$ cat config.mk
export PLATFORM = asap7
export DESIGN_NAME = exe_flat
export DESIGN_NICKNAME = d
export VERILOG_FILES = /design/src/rtl/exe_if.sv /design/src/rtl/exe.sv /design/src/flat_wrapper.sv
export SDC_FILE = /design/constraint.sdc
export NUM_CORES = 1
export LEC_CHECK = 0
export BUFFER_PORTS_ARGS = -buffer_cell BUFx2_ASAP7_75t_R
export CORE_ASPECT_RATIO = 1.5
export CORE_MARGIN = 1
export CORE_UTILIZATION = 59
export CORNER = TC
export CTS_CLUSTER_SIZE = 8
export DETAILED_ROUTE_END_ITERATION = 8
export GPL_ROUTABILITY_DRIVEN = 0
export HOLD_SLACK_MARGIN = 2.0
export PLACE_DENSITY = 0.82
export SLEW_MARGIN = 30
export SYNTH_ARGS = -nofsm -noshare
export SYNTH_HDL_FRONTEND = slang
export SYNTH_SLANG_ARGS = --single-unit
$ cat constraint.sdc
# times in ps, capacitances in fF
create_clock -name exi_clk -period 1600 [get_ports exi_clk]
set_clock_uncertainty 20 [all_clocks]
set_input_delay 240 -clock exi_clk [delete_from_list [all_inputs] [get_ports exi_clk]]
set_output_delay 240 -clock exi_clk [all_outputs]
set_load 2 [all_outputs]
$ cat src/rtl/exe_if.sv
// exe stage bus: ID/EXE register outputs in, EXE/MEM bundle and stall out.
// The master drives the exi_* side; the execute stage is the slave.
interface exe_if;
    logic [15:0] exi_instr;
    logic [15:0] exi_pc;
    logic [7:0]  exi_alu_opcode;
    logic [15:0] exi_op1;
    logic [15:0] exi_op2;
    logic [3:0]  exi_wreg_addr;
    logic [15:0] exi_write_to_mem_data;
    logic [1:0]  exi_rwe;
    logic        exi_branch;

    logic [15:0] exo_instr;
    logic [15:0] exo_pc;
    logic [15:0] exo_result;
    logic [3:0]  exo_wreg_addr;
    logic [15:0] exo_write_to_mem_data;
    logic [1:0]  exo_rwe;
    logic        exo_branch;
    logic        exo_t;
    logic        exo_stall;

    modport master (
        output exi_instr, exi_pc, exi_alu_opcode, exi_op1, exi_op2,
        output exi_wreg_addr, exi_write_to_mem_data, exi_rwe, exi_branch,
        input  exo_instr, exo_pc, exo_result, exo_wreg_addr,
        input  exo_write_to_mem_data, exo_rwe, exo_branch, exo_t, exo_stall
    );

    modport slave (
        input  exi_instr, exi_pc, exi_alu_opcode, exi_op1, exi_op2,
        input  exi_wreg_addr, exi_write_to_mem_data, exi_rwe, exi_branch,
        output exo_instr, exo_pc, exo_result, exo_wreg_addr,
        output exo_write_to_mem_data, exo_rwe, exo_branch, exo_t, exo_stall
    );
endinterface

$ cat src/rtl/exe.sv
// Execute stage: single-cycle ALU, 16-step MUL/DIVU engine, T flag owner.
// The engine stalls the front of the pipe while it iterates.
module exe (
    input logic exi_clk,
    input logic exi_rst,
    exe_if.slave bus
);
    localparam logic [7:0] OP_NOP  = 8'h00;
    localparam logic [7:0] OP_ADD  = 8'h01;
    localparam logic [7:0] OP_SUB  = 8'h02;
    localparam logic [7:0] OP_AND  = 8'h03;
    localparam logic [7:0] OP_OR   = 8'h04;
    localparam logic [7:0] OP_XOR  = 8'h05;
    localparam logic [7:0] OP_SLL  = 8'h06;
    localparam logic [7:0] OP_SRL  = 8'h07;
    localparam logic [7:0] OP_SRA  = 8'h08;
    localparam logic [7:0] OP_CMP  = 8'h09;
    localparam logic [7:0] OP_SLT  = 8'h0A;
    localparam logic [7:0] OP_SLTU = 8'h0B;
    localparam logic [7:0] OP_MOVE = 8'h0C;
    localparam logic [7:0] OP_MUL  = 8'h0D;
    localparam logic [7:0] OP_DIVU = 8'h0E;
    localparam logic [7:0] OP_MFT  = 8'h0F;

    localparam logic [3:0] REG_INVALID = 4'hF;
    localparam logic [1:0] RWE_IDLE    = 2'b00;

    localparam logic [1:0] IDLE = 2'd0;
    localparam logic [1:0] BUSY = 2'd1;
    localparam logic [1:0] DONE = 2'd2;

    logic [1:0]  state;
    logic [3:0]  cnt;
    logic        t;
    logic [15:0] l_instr, l_pc, l_mdata;
    logic [3:0]  l_wreg;
    logic [1:0]  l_rwe;
    logic        l_div;
    logic [15:0] acc, a, b, rem;

    logic        is_multi;
    logic [15:0] alu_res;
    logic        t_we, t_nxt;
    logic [16:0] rem_sh;
    logic        ge;
    logic [15:0] rem_sub;

    assign is_multi = (state == IDLE) &&
                      ((bus.exi_alu_opcode == OP_MUL) ||
                       (bus.exi_alu_opcode == OP_DIVU));

    // Restoring division: a doubles as dividend shifter and quotient.
    assign rem_sh  = {rem, a[15]};
    assign ge      = rem_sh >= {1'b0, b};
    assign rem_sub = rem_sh[15:0] - b;

    always_comb begin
        alu_res = '0;
        t_we    = 1'b0;
        t_nxt   = t;
        case (bus.exi_alu_opcode)
            OP_NOP:  alu_res = '0;
            OP_ADD:  alu_res = bus.exi_op1 + bus.exi_op2;
            OP_SUB:  alu_res = bus.exi_op1 - bus.exi_op2;
            OP_AND:  alu_res = bus.exi_op1 & bus.exi_op2;
            OP_OR:   alu_res = bus.exi_op1 | bus.exi_op2;
            OP_XOR:  alu_res = bus.exi_op1 ^ bus.exi_op2;
            OP_SLL:  alu_res = bus.exi_op1 << bus.exi_op2[3:0];
            OP_SRL:  alu_res = bus.exi_op1 >> bus.exi_op2[3:0];
            OP_SRA:  alu_res = $unsigned($signed(bus.exi_op1) >>> bus.exi_op2[3:0]);
            OP_CMP: begin
                t_we    = 1'b1;
                t_nxt   = bus.exi_op1 != bus.exi_op2;
                alu_res = {15'b0, t_nxt};
            end
            OP_SLT: begin
                t_we    = 1'b1;
                t_nxt   = $signed(bus.exi_op1) < $signed(bus.exi_op2);
                alu_res = {15'b0, t_nxt};
            end
            OP_SLTU: begin
                t_we    = 1'b1;
                t_nxt   = bus.exi_op1 < bus.exi_op2;
                alu_res = {15'b0, t_nxt};
            end
            OP_MOVE: alu_res = bus.exi_op2;
            OP_MFT:  alu_res = {15'b0, t};
            default: alu_res = '0;
        endcase
    end

    always_ff @(posedge exi_clk) begin
        if (exi_rst) begin
            state   <= IDLE;
            cnt     <= '0;
            t       <= 1'b0;
            l_instr <= '0;
            l_pc    <= '0;
            l_mdata <= '0;
            l_wreg  <= '0;
            l_rwe   <= '0;
            l_div   <= 1'b0;
            acc     <= '0;
            a       <= '0;
            b       <= '0;
            rem     <= '0;
        end else begin
            case (state)
                IDLE: begin
                    if (is_multi) begin
                        l_instr <= bus.exi_instr;
                        l_pc    <= bus.exi_pc;
                        l_mdata <= bus.exi_write_to_mem_data;
                        l_wreg  <= bus.exi_wreg_addr;
                        l_rwe   <= bus.exi_rwe;
                        l_div   <= bus.exi_alu_opcode == OP_DIVU;
                        a       <= bus.exi_op1;
                        b       <= bus.exi_op2;
                        acc     <= '0;
                        rem     <= '0;
                        cnt     <= '0;
                        state   <= BUSY;
                    end else if (t_we) begin
                        t <= t_nxt;
                    end
                end
                BUSY: begin
                    if (l_div) begin
                        a   <= {a[14:0], ge};
                        rem <= ge ? rem_sub : rem_sh[15:0];
                    end else begin
                        if (b[0]) acc <= acc + a;
                        a <= a << 1;
                        b <= b >> 1;
                    end
                    cnt <= cnt + 4'd1;
                    if (cnt == 4'd15) state <= DONE;
                end
                DONE:    state <= IDLE;
                default: state <= IDLE;
            endcase
        end
    end

    always_comb begin
        bus.exo_instr             = bus.exi_instr;
        bus.exo_pc                = bus.exi_pc;
        bus.exo_result            = alu_res;
        bus.exo_wreg_addr         = bus.exi_wreg_addr;
        bus.exo_write_to_mem_data = bus.exi_write_to_mem_data;
        bus.exo_rwe               = bus.exi_rwe;
        bus.exo_branch            = bus.exi_branch;
        bus.exo_stall             = 1'b0;
        bus.exo_t                 = t;
        case (state)
            IDLE: begin
                if (is_multi) begin
                    bus.exo_stall     = 1'b1;
                    bus.exo_result    = '0;
                    bus.exo_wreg_addr = REG_INVALID;
                    bus.exo_rwe       = RWE_IDLE;
                    bus.exo_branch    = 1'b0;
                end
            end
            DONE: begin
                bus.exo_instr             = l_instr;
                bus.exo_pc                = l_pc;
                bus.exo_result            = l_div ? a : acc;
                bus.exo_wreg_addr         = l_wreg;
                bus.exo_write_to_mem_data = l_mdata;
                bus.exo_rwe               = l_rwe;
                bus.exo_branch            = 1'b0;
            end
            default: begin
                bus.exo_instr             = l_instr;
                bus.exo_pc                = l_pc;
                bus.exo_write_to_mem_data = l_mdata;
                bus.exo_stall             = 1'b1;
                bus.exo_result            = '0;
                bus.exo_wreg_addr         = REG_INVALID;
                bus.exo_rwe               = RWE_IDLE;
                bus.exo_branch            = 1'b0;
            end
        endcase
    end
endmodule

$ cat src/flat_wrapper.sv
// flat-port wrapper written by rule: the top's interface ports become plain ports
module exe_flat 
  (exi_clk, exi_rst, bus_exi_instr, bus_exi_pc, bus_exi_alu_opcode, bus_exi_op1, bus_exi_op2, bus_exi_wreg_addr, bus_exi_write_to_mem_data, bus_exi_rwe, bus_exi_branch, bus_exo_instr, bus_exo_pc, bus_exo_result, bus_exo_wreg_addr, bus_exo_write_to_mem_data, bus_exo_rwe, bus_exo_branch, bus_exo_t, bus_exo_stall);
  exe_if bus_i ();
  input logic exi_clk;
  input logic exi_rst;
  input wire logic [$bits(bus_i.exi_instr)-1:0] bus_exi_instr;
  input wire logic [$bits(bus_i.exi_pc)-1:0] bus_exi_pc;
  input wire logic [$bits(bus_i.exi_alu_opcode)-1:0] bus_exi_alu_opcode;
  input wire logic [$bits(bus_i.exi_op1)-1:0] bus_exi_op1;
  input wire logic [$bits(bus_i.exi_op2)-1:0] bus_exi_op2;
  input wire logic [$bits(bus_i.exi_wreg_addr)-1:0] bus_exi_wreg_addr;
  input wire logic [$bits(bus_i.exi_write_to_mem_data)-1:0] bus_exi_write_to_mem_data;
  input wire logic [$bits(bus_i.exi_rwe)-1:0] bus_exi_rwe;
  input wire logic [$bits(bus_i.exi_branch)-1:0] bus_exi_branch;
  output wire logic [$bits(bus_i.exo_instr)-1:0] bus_exo_instr;
  output wire logic [$bits(bus_i.exo_pc)-1:0] bus_exo_pc;
  output wire logic [$bits(bus_i.exo_result)-1:0] bus_exo_result;
  output wire logic [$bits(bus_i.exo_wreg_addr)-1:0] bus_exo_wreg_addr;
  output wire logic [$bits(bus_i.exo_write_to_mem_data)-1:0] bus_exo_write_to_mem_data;
  output wire logic [$bits(bus_i.exo_rwe)-1:0] bus_exo_rwe;
  output wire logic [$bits(bus_i.exo_branch)-1:0] bus_exo_branch;
  output wire logic [$bits(bus_i.exo_t)-1:0] bus_exo_t;
  output wire logic [$bits(bus_i.exo_stall)-1:0] bus_exo_stall;
  assign bus_i.exi_instr = bus_exi_instr;
  assign bus_i.exi_pc = bus_exi_pc;
  assign bus_i.exi_alu_opcode = bus_exi_alu_opcode;
  assign bus_i.exi_op1 = bus_exi_op1;
  assign bus_i.exi_op2 = bus_exi_op2;
  assign bus_i.exi_wreg_addr = bus_exi_wreg_addr;
  assign bus_i.exi_write_to_mem_data = bus_exi_write_to_mem_data;
  assign bus_i.exi_rwe = bus_exi_rwe;
  assign bus_i.exi_branch = bus_exi_branch;
  assign bus_exo_instr = bus_i.exo_instr;
  assign bus_exo_pc = bus_i.exo_pc;
  assign bus_exo_result = bus_i.exo_result;
  assign bus_exo_wreg_addr = bus_i.exo_wreg_addr;
  assign bus_exo_write_to_mem_data = bus_i.exo_write_to_mem_data;
  assign bus_exo_rwe = bus_i.exo_rwe;
  assign bus_exo_branch = bus_i.exo_branch;
  assign bus_exo_t = bus_i.exo_t;
  assign bus_exo_stall = bus_i.exo_stall;
  exe u_core (.exi_clk(exi_clk), .exi_rst(exi_rst), .bus(bus_i));
endmodule
# Word-level counts from Yosys, hierarchy flattened
# Cells that the tools add are included.
word_totals:
  regBits: 126
  out_inout_bits: 73
  wordCells: 100
op_classes:
  n_mux: 35
  add_sub_neg: 5
  reduce_logical: 13
  bitwise_logic: 4
  n_eq_ne: 24
  magnitude_cmp: 3
  shift: 3
op_table:
  columns: ["cell", "n"]
  rows:
  - ["2-to-1 mux 16 bit", 13]
  - ["one-hot mux 16 bit (13 select lines)", 1]
  - ["one-hot mux 16 bit (2 select lines)", 5]
  - ["== test 8 x 4 -> 1 bit, second input constant", 8]
  - ["adder 16 bit", 2]
  - ["== test 8 x 3 -> 1 bit, second input constant", 4]
  - ["< comparator 16 bit", 2]
  - ["subtractor 16 bit", 2]
  - ["greater-or-equal comparator 17 x 16 -> 1 bit", 1]
  - ["bitwise AND 16 bit", 1]
  - ["== test 8 x 2 -> 1 bit, second input constant", 2]
  - ["!= test 16 bit", 1]
  - ["OR 16 bit", 1]
  - ["one-hot mux 4 bit (2 select lines)", 2]
  - ["<< shifter 16 x 4 -> 16 bit", 1]
  - [">> shifter 16 x 4 -> 16 bit", 1]
  - [">>> shifter 16 x 4 -> 16 bit", 1]
  - ["XOR 16 bit", 1]
  - ["== test 8 x 1 -> 1 bit, second input constant", 1]
  - ["2-to-1 mux 4 bit", 2]
  - ["!= test 2 x 1 -> 1 bit, second input constant", 4]
  - ["one-hot mux 2 bit (2 select lines)", 2]
  - ["AND reduction 4 bit", 2]
  - ["2-to-1 mux 2 bit", 3]
  - ["other kinds (17)", 24]

# Logic depth before layout (Yosys ltp)
# Gate-level depths: netlist (run 1).
logic_depth:
  ltp_word: 5
  depth_mapped: 16

# Worst setup path after synthesis (run 1)
# Ideal clock, no wire load.
synth_timing:
  path_kind: "input -> output"
  startpoint: "input port bus_exi_op2[0]"
  endpoint: "output port bus_exo_result[14]"
  path_stages: 16
  n_path_buf: 4
  setup_slack_ps: 639.1
  required_time_ps: 1340.0
  arrival_time_ps: 700.9
  cell_sequence: "BUFx2 > BUFx2 > BUFx2 > BUFx2 > NAND2x1 > INVx1 > FAx1 > MAJx2 > MAJx2 > AO21x1 > AO221x1 > NAND2x1 > OA21x2 > XOR2x2 > AO221x1 > OA211x2"
synth_between:
  elab_chain_cells: 4
synth_lines:
  columns: ["element", "line_no", "source"]
  rows:
  - ["from (decl)", "flat_wrapper.sv:11", "input wire logic [$bits(bus_i.exi_op2)-1:0] bus_exi_op2;"]
  - ["subtractor 16 bit, or another cell as far along", "exe.sv:64", "OP_SUB: alu_res = bus.exi_op1 - bus.exi_op2;"]
  - ["one-hot mux 16 bit (13 select lines) *", "exe.sv:61", "case (bus.exi_alu_opcode)"]
  - ["2-to-1 mux 16 bit *", "exe.sv:157", "if (is_multi) begin"]
  - ["one-hot mux 16 bit (2 select lines) *", "exe.sv:155", "case (state)"]
  - ["to (decl)", "flat_wrapper.sv:18", "output wire logic [$bits(bus_i.exo_result)-1:0] bus_exo_result;"]
# Every way passes the cells marked *; elsewhere a longest branch is shown, timed or not.

# Final worst setup path (run 1)
layout_timing:
  startpoint: "input port bus_exi_op2[1]"
  endpoint: "output port bus_exo_result[10]"
# The elaborated chain is that of the path after synthesis.

==> metrics.yaml, run 1 <==
clocking:
  cts-root-buf: "BUFx8"
  cts_buffers: 17
  path_clk_slew_ps: 12
  htree_levels: 4
  cts_buffer_depth: 2
  cts_tree: "done"
  clk-insertion-delay-late_ps: 79
  cts_sinks: 126
  cts.repair.resized: 0
  hold_buffers: 0
  postCtsSetupBuffers: 0
synthesis:
  synthCells: 1558
  yosysTopAreaCellShare: 0.202
  avgSynthCellArea_um2: 0.117
  synth-compound-area-share: 0.364
  synth-xor-area-share: 0.0832
  yosys_warnings: 1
  synth.area.top_cells: "DFFHQNx1 20%, NAND2x1 9.6%, OA211x2 8.2%"
  netlist_area_um2: 182
  synth_cell_types: 42
  synth-simple-area-share: 0.227
  yosysTopAreaCell: "DFFHQNx1"
  synth-seq-cells: 126
  syn-num-nets: 1661
  synth_comb_area_leader: "compound AO/OA/AOI/OAI gates"
  synth_fa_ha_area_frac: 0.0408
  synth_seq_area_share: 0.202
route:
  wl_per_cell_um: 2.57
  drtAntennaViolNets: 0
  drtIter0Drc: 369
  drc: 0
  routed_via_density: 8.41
  dr_wl_m3_mm: 2.41
  vias: 15100
  dr.pass1.iters: 4
  m4WireLength_um: 534
  totalWireLength_mm: 4.60
  m2_length_mm: 1.42
power_and_ir_drop:
  report.power.total_uw: 327
  pwr-share-comb: 0.222
  cellLeakagePower_uw: 0.194
  clock_power_share: 0.479
  p_sw_uw: 85.2
  p_int_uw: 242
  peakVddDrop_mv: 1.08
  swShare: 0.261
  p_seq_frac: 0.299
  p_per_area_mw_per_mm2: 1650
critical_path:
  cp_max_fo: 60
  cp_data_required_time_ps: 1340
  arrival_ps: 755
  critPathCapture: "bus_exo_result[10]"
  r2r-start: "u_core.state[1]"
  end_kind: "primary output"
  critPathSlowestCell: "INVx1"
  worstSetupPathType: "input pin to primary output"
  startpoint: "bus_exi_op2[1]"
  ff2ff_setup_slack_ps: 1030
  worst_path_dominant_cell_family: "compound AO/OA/AOI/OAI gates"
  r2r_cells: 9
  slowest_delay_ps: 111
  cp_num_cells: 13
  start_kind: "input pin"
  path_buf_inv: 4
  reg2reg_to: "u_core.rem[8]"
  cp_cell_sequence: "BUFx2 > BUFx3 > INVx1 > OA211x2 > AO21x1 > AOI211x1 > AOI221x1 > OA211x2 > OAI21x1 > AO221x1 > AO21x1 > AND2x2 > BUFx2"
sta:
  setup_viol: 0
  max_freq_mhz: 985
  worst_pin_slew_ps: 217
  maxSlewViolCount: 0
  period_minus_slack_ps: 1015
  relSlewSlack: 0.322
  grt_setup_unrepaired: "no"
  hold_viol_final: 0
  min_period_over_period: 0.635
  final.setup.tns_ps: 0
  setup_slack_ps: 585
placement:
  dp_slack_ps: 558
  port-buffer-count: 169
  dp_hpwl_mm: 3.47
  placed_area_um2: 189
floorplanning:
  die-area_um2: 383
  num_io_pins: 170
  num_rows: 79
  fp.coreArea_um2: 304
  die_h_um: 23.5
  start_util: 0.597
  die_w_um: 16.3
global_route:
  grt_pass1_wl_mm: 6.92
  grt_use_total: 0.139
  overflow: 0
  grt_max_degree: 99
  grt_pass1_vias: 13500
cells_and_area:
  nets: 1722
  final_cell_area_um2: 199
  diodes: 0
  multi_input_area_um2: 130
  final_common_cell: "NAND2x1"
  area.growth.synth_to_final_pct: 9.40
  layout_common_cells: "199 x NAND2x1, 170 x BUFx2, 162 x AO21x1, 128 x OA211x2, 126 x DFFHQNx1"
  fillers: 1628
  regArea_um2: 36.7
  layout-drive-gt1-share: 0.445
outcome:
  outcome: "finished clean"
worst_hold_path:
  hp-class: "flip-flop to flip-flop"
flow_run:
  cap_viol_max_count: 0
[logic make-up after synthesis]
group                    Yosys count
adder cells (fa/ha/maj)           53
AND/OR/NAND/NOR                  462
flip-flops                       126
buffers and inverters            246
AO/OA/AOI/OAI                    577
XOR/XNOR                          94
[how the worst min path moves through the flow]
stage                  startpoint       endpoint  slack [ps]  cells after the start
finish              u_core.acc[2]  u_core.acc[2]          40                      1
detailed placement  u_core.acc[2]  u_core.acc[2]          39                      1
floorplan           u_core.acc[2]  u_core.acc[2]          37                      1
CTS                 u_core.acc[2]  u_core.acc[2]          40                      1
global route        u_core.acc[2]  u_core.acc[2]          43                      1
global placement    u_core.acc[2]  u_core.acc[2]          39                      1
[cell usage after synthesis (all sizes together)]
library cell  instances
AND2                 90
AND3                 26
AND4                  8
AND5                  4
AO21                162
AO211                 2
AO22                  6
AO221                26
AO222                 2
AO31                  4
AO32                 26
AOI21                23
AOI211               39
AOI22                 6
AOI221                2
BUF                 141
DFFHQN              126
FA                    6
INV                 105
MAJ                  47
NAND2               199
NAND3                 2
NOR2                 42
NOR3                  1
OA21                108
OA211               128
OA22                  3
OA222                 3
OA31                  2
OAI21                26
OAI22                 9
OR2                  27
OR3                  46
OR4                  14
OR5                   3
XNOR2                66
XOR2                 28
[final cells by class]
class	count	share of cell area
clock buffer	25	0.0401
tap	158	0.0232
multi-input combinational	1186	0.653
timing repair buffer	183	0.0726
inverter	105	0.0233
clock inverter	7	0.00301
sequential	126	0.185
[registers in the layout, summed over array words and instances, names as in the netlist]
name and cells:
u_core.bus.exo_t 1, u_core.l_rwe 2, u_core.acc 16, u_core.cnt 4
u_core.l_mdata 16, u_core.b 16, u_core.a 16, u_core.rem 16
u_core.l_wreg 4, u_core.l_instr 16, u_core.l_pc 16, u_core.state 2
u_core.l_div 1
[per-layer routing]
metal  vias to the layer above  GRT usage  share of wire
M2                        8174      0.285           0.31
M4                         151     0.0291           0.12
M6                           0          0              0
M3                        1094      0.305           0.52
M1                        5631          -              -
M7                           -          0              0
M5                           0     0.0550          0.052
[power groups by stage]
stage	sequential [uW]	clock, uW	combinational, uW
floorplan	99.0	0	59.5
global placement	100	0	70.4
detailed placement	100	0	71.0
CTS	97.7	158	71.2
global route	97.7	160	74.9
finish	97.7	157	72.6
[through the flow]
step           std cells  utilization  hold WS, ps
3_3_place_gp        1752        0.621         38.7
2_1_floorplan       1558            -         37.0
6_report            1790        0.653         40.2
4_1_cts             1784        0.649         40.0
3_5_place_dp        1752        0.621         39.5
5_1_grt             1790        0.653         43.0
(Power assumes the default switching activity.)
==> run 2, diff against run 1 <==
--- a/config.mk
+++ b/config.mk
@@ -5,6 +5,7 @@
 export SDC_FILE = /design/constraint.sdc
 export NUM_CORES = 1
 export LEC_CHECK = 0
+export ABC_AREA = 1
 export BUFFER_PORTS_ARGS = -buffer_cell BUFx2_ASAP7_75t_R
 export CORE_ASPECT_RATIO = 1.5
 export CORE_MARGIN = 1
==> constraint.sdc (replaced) <==
# times in ps, capacitances in fF
create_clock -name exi_clk -period 1035 [get_ports exi_clk]
set_clock_uncertainty 20 [all_clocks]
set_input_delay 155.25 -clock exi_clk [delete_from_list [all_inputs] [get_ports exi_clk]]
set_output_delay 155.25 -clock exi_clk [all_outputs]
set_load 2 [all_outputs]
==> metrics.yaml, run 2 <==
route:
  totalWireLength_mm: 5.16  # was 4.60 mm
  dr.pass1.iters: 4  # unchanged
  m4WireLength_um: 549  # was 534 um
  drc: 0  # unchanged
  dr_wl_m3_mm: 2.74  # was 2.41 mm
  drtIter0Drc: 353  # was 369
  vias: 16600  # was 15100
  maxUsedRoutingLayer: "M5"  # unchanged
  routed_via_density: 7.55  # was 8.41
  wl_per_cell_um: 2.35  # was 2.57 um
  m2_length_mm: 1.45  # was 1.42 mm
  drtAntennaViolNets: 0  # unchanged
synthesis:
  synthFlopType: "DFFHQNx1"  # unchanged
  async_reset_ff_frac: 0  # unchanged
  synth.area.top_cells: "DFFHQNx1 18%, NAND2x1 12%, AO21x1 8.7%"  # was DFFHQNx1 20%, NAND2x1 9.6%, OA211x2 8.2%
  synth.top_cells.by_count: "290 x INVx1, 284 x NAND2x1, 199 x AO21x1"  # was 199 x NAND2x1, 162 x AO21x1, 133 x BUFx2
  synth_cell_types: 42  # unchanged
  synth_seq_area_share: 0.183  # was 0.202
  yosysTopAreaCell: "DFFHQNx1"  # unchanged
  syn-num-nets: 2027  # was 1661
  avgSynthCellArea_um2: 0.105  # was 0.117 um^2
  yosysTopAreaCellShare: 0.183  # was 0.202
  yosys_warnings: 1  # unchanged
  synthCells: 1924  # was 1558
  synth-seq-cells: 126  # unchanged
  synth.most_common_cell: "INVx1"  # was NAND2x1
  netlist_area_um2: 201  # was 182 um^2
clocking:
  cts_buffer_depth: 2  # unchanged
  cts_tree: "done"  # unchanged
  cts_sinks: 126  # unchanged
  cts-root-buf: "BUFx8"  # unchanged
  cts.repair.resized: 0  # unchanged
  htree_levels: 4  # unchanged
  cts_buffers: 17  # unchanged
  clk-insertion-delay-late_ps: 85  # was 79 ps
  path_clk_slew_ps: 13  # was 12 ps
  postCtsSetupBuffers: 0  # unchanged
  hold_buffers: 0  # unchanged
cells_and_area:
  layout_common_cells: "288 x INVx1, 284 x NAND2x1, 198 x AO21x1, 170 x BUFx2, 155 x NOR2x1"  # was 199 x NAND2x1, 170 x BUFx2, 162 x AO21x1, 128 x OA211x2, 126 x DFFHQNx1
  final_common_cell: "INVx1"  # was NAND2x1
  area.growth.synth_to_final_pct: 9.29  # was 9.40%
  final_cell_area_um2: 220  # was 199 um^2
  final_util: 0.653  # about the same
  fillers: 1809  # was 1628
  layout-drive-gt1-share: 0.280  # was 0.445
  diodes: 0  # unchanged
  nets: 2122  # was 1722
sta:
  grt_setup_unrepaired: "no"  # unchanged
  period_minus_slack_ps: 794
  setup_viol: 0  # unchanged
  max_freq_mhz: 1260
  worst_pin_slew_ps: 225  # was 217 ps
  maxSlewViolCount: 0  # unchanged
  hold_viol_final: 0  # unchanged
  final.setup.tns_ps: 0  # unchanged
  min_period_over_period: 0.767
  setup_slack_ps: 241  # was 585 ps
  relSlewSlack: 0.298  # was 0.322
critical_path:
  start_kind: "input pin"  # unchanged
  startpoint: "bus_exi_op2[2]"  # was bus_exi_op2[1]
  critPathCapture: "bus_exo_result[10]"  # unchanged
  r2r_cells: 6  # was 9
  end_kind: "primary output"  # unchanged
  worstSetupPathType: "input pin to primary output"  # unchanged
  ff2ff_setup_slack_ps: 423  # was 1030 ps
  cp_max_fo: 35  # was 60
  reg2reg_to: "u_core.cnt[3]"  # was u_core.rem[8]
  r2r-start: "u_core.state[0]"  # was u_core.state[1]
  cp_data_required_time_ps: 860  # was 1340 ps
  arrival_ps: 619  # was 755 ps
floorplanning:
  die-area_um2: 420  # was 383 um^2
  num_io_pins: 170  # unchanged
  die_w_um: 17.1  # was 16.3 um
  num_rows: 83  # was 79
  fp.coreArea_um2: 336  # was 304 um^2
  die_h_um: 24.6  # was 23.5 um
  start_util: 0.598  # was 0.597
placement:
  port-buffer-count: 169  # unchanged
  dp_hpwl_mm: 4.13  # was 3.47 mm
  dp_slack_ps: 250  # was 558 ps
  placed_area_um2: 212  # was 189 um^2
flow_run:
  cap_viol_max_count: 0  # unchanged
global_route:
  grt_pass1_wl_mm: 7.89  # was 6.92 mm
  grt_max_degree: 110  # was 99
  grt_pass1_vias: 15600  # was 13500
  grt_use_total: 0.147  # was 0.139
  overflow: 0  # unchanged
worst_hold_path:
  hold_depth: 1  # unchanged
  hp-class: "flip-flop to flip-flop"  # unchanged
power_and_ir_drop:
  cellLeakagePower_uw: 0.205  # was 0.194 uW
  p_per_area_mw_per_mm2: 2700  # was 1650 mW/mm^2
  peakVddDrop_mv: 2.00  # was 1.08 mV
outcome:
  outcome: "finished clean"  # unchanged
run 2: routing by layer:
layer | up-vias | GRT usage
M2 | 8795 | 0.275
M7 | - | 0
M1 | 6448 | -
M3 | 1144 | 0.324
M4 | 217 | 0.0313
M6 | 0 | 0
M5 | 0 | 0.0830
run 2: how the worst min path moves through the flow:
stage                     slack [ps]            from              to
after floorplan                   35  u_core.acc[15]  u_core.acc[15]
after global placement            38  u_core.acc[15]  u_core.acc[15]
after detailed placement          38  u_core.acc[15]  u_core.acc[15]
after CTS                         39  u_core.acc[15]  u_core.acc[15]
after global routing              42  u_core.acc[15]  u_core.acc[15]
final                             39  u_core.acc[15]  u_core.acc[15]
run 2: final cells by class:
type                    instances  area (um^2)  share of cell area
multi-input cells            1384          142               0.647
well taps                     166         4.84              0.0220
clock buffers                  22         6.17              0.0281
clock inverters                10         1.14             0.00517
repair buffers                180         14.7              0.0667
flip-flops and latches        126         36.8               0.167
inverters                     310         13.9              0.0634
run 2: stage by stage:
| stage | hold WS (ps) | instances | total power [uW] |
|---|---|---|---|
| global placement | 37.6 | 2160 | 386 |
| finish | 39.4 | 2198 | 593 |
| global route | 42.0 | 2198 | 609 |
| CTS | 39.2 | 2196 | 593 |
| floorplan | 35.4 | 1924 | 359 |
| detailed placement | 38.2 | 2164 | 390 |
run 2: logic make-up (layout without fill, tap and decap cells):
group,count (synthesis),count (layout),synth area share
simple gates,685,685,0.317
compound gates,632,632,0.336
fa+ha+maj,13,13,0.0107
buf+inv,414,522,0.110
xor+xnor,54,54,0.0433
flops,126,126,0.183
run 2: worst max-delay path: stages:
cell,delay [ps]
BUFx2,74
INVx3,88
NAND2x1,50
NAND2x1,34
AND2x2,33
NAND2x1,18
NOR3x1,26
OR3x1,38
NAND3x1,15
NAND2x1,13
OAI21x1,15
NAND2x1,17
BUFx2,26
run 2: power by group:
part           internal, uW  switching [uW]
Sequential              154            7.74
Combinational          89.1             136
Clock                   130            75.2
==> run 3, diff against run 2 <==
--- a/config.mk
+++ b/config.mk
@@ -5,7 +5,7 @@
 export SDC_FILE = /design/constraint.sdc
 export NUM_CORES = 1
 export LEC_CHECK = 0
-export ABC_AREA = 1
+export ABC_AREA = 0
 export BUFFER_PORTS_ARGS = -buffer_cell BUFx2_ASAP7_75t_R
 export CORE_ASPECT_RATIO = 1.5
 export CORE_MARGIN = 1
==> constraint.sdc (replaced) <==
# times in ps, capacitances in fF
create_clock -name exi_clk -period 750 [get_ports exi_clk]
set_clock_uncertainty 20 [all_clocks]
set_input_delay 112.5 -clock exi_clk [delete_from_list [all_inputs] [get_ports exi_clk]]
set_output_delay 112.5 -clock exi_clk [all_outputs]
set_load 2 [all_outputs]
==> metrics.yaml, run 3 (synthesis results as in run 1) <==
outcome:
  outcome: "finished clean"  # unchanged
clocking:
  clk-insertion-delay-late_ps: 79  # was 85 ps
  cts-root-buf: "BUFx8"  # unchanged
  cts_buffer_depth: 2  # unchanged
  path_clk_slew_ps: 12  # was 13 ps
  postCtsSetupBuffers: 0  # unchanged
  cts.repair.resized: 0  # unchanged
  hold_buffers: 0  # unchanged
  cts_sinks: 126  # unchanged
  htree_levels: 4  # unchanged
  cts_tree: "done"  # unchanged
  cts_buffers: 17  # unchanged
floorplanning:
  die-area_um2: 383  # was 420 um^2
  die_w_um: 16.3  # was 17.1 um
  fp.coreArea_um2: 304  # was 336 um^2
  start_util: 0.597  # was 0.598
  num_io_pins: 170  # unchanged
  num_rows: 79  # was 83
  die_h_um: 23.5  # was 24.6 um
placement:
  dp_hpwl_mm: 3.54  # was 4.13 mm
  port-buffer-count: 169  # unchanged
route:
  drtAntennaViolNets: 0  # unchanged
  wl_per_cell_um: 2.61  # was 2.35 um
  drc: 0  # unchanged
  routed_via_density: 8.44  # was 7.55
  drtIter0Drc: 409  # was 353
  totalWireLength_mm: 4.69  # was 5.16 mm
  vias: 15100  # was 16600
  dr.pass1.iters: 5  # was 4
power_and_ir_drop:
  p_sw_uw: 173  # was 219 uW
  clock_power_share: 0.430  # was 0.346
  swShare: 0.272  # was 0.370
  p_per_area_mw_per_mm2: 3230  # was 2700 mW/mm^2
  cellLeakagePower_uw: 0.192  # was 0.205 uW
  p_seq_frac: 0.327  # was 0.273
  report.power.total_uw: 637  # was 593 uW
  p_int_uw: 463  # was 374 uW
  pwr-share-comb: 0.242  # was 0.381
  peakVddDrop_mv: 2.20  # was 2.00 mV
critical_path:
  reg2reg_to: "u_core.rem[8]"  # was u_core.cnt[3]
  path_buf_inv: 4  # was 3
  cp_cell_sequence: "BUFx2 > INVx1 > NAND2x1 > INVx1 > FAx1 > MAJx2 > MAJx2 > AO21x1 > AO221x1 > NAND2x1 > OA21x2 > XOR2x2 > AO221x1 > OA211x2 > BUFx2"  # was BUFx2 > INVx3 > NAND2x1 > NAND2x1 > AND2x2 > NAND2x1 > NOR3x1 > OR3x1 > NAND3x1 > NAND2x1 > OAI21x1 > NAND2x1 > BUFx2
  r2r-start: "u_core.b[0]"  # was u_core.state[0]
  cp_data_required_time_ps: 618  # was 860 ps
  worst_path_dominant_cell_family: "compound AO/OA/AOI/OAI gates"  # was simple AND/OR/NAND/NOR gates
  start_kind: "input pin"  # unchanged
  r2r_cells: 14  # was 6
  cp_max_fo: 7  # was 35
  end_kind: "primary output"  # unchanged
  slowest_delay_ps: 37  # was 88 ps
  arrival_ps: 534  # was 619 ps
  critPathSlowestCell: "MAJx2"  # was INVx3
  worstSetupPathType: "input pin to primary output"  # unchanged
  ff2ff_setup_slack_ps: 191  # was 423 ps
global_route:
  overflow: 0  # unchanged
  grt_pass1_vias: 13600  # was 15600
  grt_pass1_wl_mm: 7.04  # was 7.89 mm
  grt_use_total: 0.142  # was 0.147
  grt_max_degree: 117  # was 110
worst_hold_path:
  hold_depth: 1  # unchanged
  min_from: "u_core.acc[2]"  # was u_core.acc[15]
  hp-class: "flip-flop to flip-flop"  # unchanged
  holdPathEnd: "u_core.acc[2]"  # was u_core.acc[15]
sta:
  hold_viol_final: 0  # unchanged
  period_minus_slack_ps: 666
  min_period_over_period: 0.888
  final.setup.tns_ps: 0  # unchanged
  relSlewSlack: 0.457  # was 0.298
  hold_slack_ps: 41.3  # was 39.4 ps
  grt_setup_unrepaired: "no"  # unchanged
  setup_viol: 0  # unchanged
  worst_pin_slew_ps: 174  # was 225 ps
  max_freq_mhz: 1500
  maxSlewViolCount: 0  # unchanged
cells_and_area:
  layout-drive-gt1-share: 0.445  # was 0.280
  area.growth.synth_to_final_pct: 8.61  # was 9.29%
  final_common_cell: "NAND2x1"  # was INVx1
  final_util: 0.649  # was 0.653
  diodes: 0  # unchanged
  layout_common_cells: "199 x NAND2x1, 171 x BUFx2, 162 x AO21x1, 128 x OA211x2, 126 x DFFHQNx1"  # was 288 x INVx1, 284 x NAND2x1, 198 x AO21x1, 170 x BUFx2, 155 x NOR2x1
  nets: 1727  # was 2122
flow_run:
  cap_viol_max_count: 0  # unchanged
## run 3: changes by cell type in the layout (fill, tap and decap cells not counted), moves of 25 or more
cell	previous run	this run
INVx1	288	104
NOR2x1	155	42
OAI21x1	131	26
NAND2x1	284	199
AOI21x1	106	23
OA211x2	74	128
AND3x1	78	26
XNOR2x2	21	64
MAJx2	7	46
AOI211x1	2	39
AO21x1	198	162
OR3x1	10	46
AO221x1	0	26
OA21x2	83	108
## run 3: area by class of cell
class	instances	area, um^2
Multi-Input combinational cell	1186	130
Tap cell	158	4.61
Inverter	105	4.61
Fill cell	1602	107
Timing Repair Buffer	188	14.7
Clock inverter	3	0.219
Clock buffer	28	6.68
Sequential cell	126	36.7
## run 3: power groups by stage
stage	registers, uW	clock network, uW	logic, uW
floorplan	211	0	127
global placement	213	0	151
detailed placement	214	0	153
CTS	209	276	153
global route	209	282	159
finish	209	274	154
## run 3: worst register-to-register path, stage by stage, from the launching register on
cell and delay, ps:
DFFHQNx1 65, INVx1 25, AND2x2 29, FAx1 30
INVx1 23, FAx1 37, MAJx2 33, MAJx2 29
AO31x2 27, AO32x1 30, AO211x2 72, AND2x2 45
XNOR2x2 34, AO32x1 31, AND2x2 20
## run 3: how the worst max path moves through the flow
stage / start / to / slack, ps / cells past startpoint
global route: bus_exi_op1[0] / bus_exo_result[14] / 76 / 15
CTS: bus_exi_op1[0] / bus_exo_result[14] / 88 / 15
detailed placement: bus_exi_op1[0] / bus_exo_result[14] / 88 / 15
floorplan: bus_exi_op2[0] / bus_exo_result[14] / 44 / 16
global placement: bus_exi_op1[0] / bus_exo_result[14] / 91 / 15
finish: bus_exi_op1[0] / bus_exo_result[14] / 84 / 15
## run 3: layer usage
metal,GRT usage,vias up,routed length [um]
M7,0,-,0
M6,0,0,0
M5,0.0577,0,278
M4,0.0320,187,567
M3,0.315,1164,2450
M2,0.283,8150,1390
M1,-,5642,-
## run 3: stage by stage
step	setup slack (ps)	instances	instance area, um^2
final	83.7	1794	197
after global routing	75.7	1794	197
after CTS	88.0	1793	197
after detailed placement	88.4	1762	190
after global placement	90.8	1760	190
after floorplan	44.1	1558	182
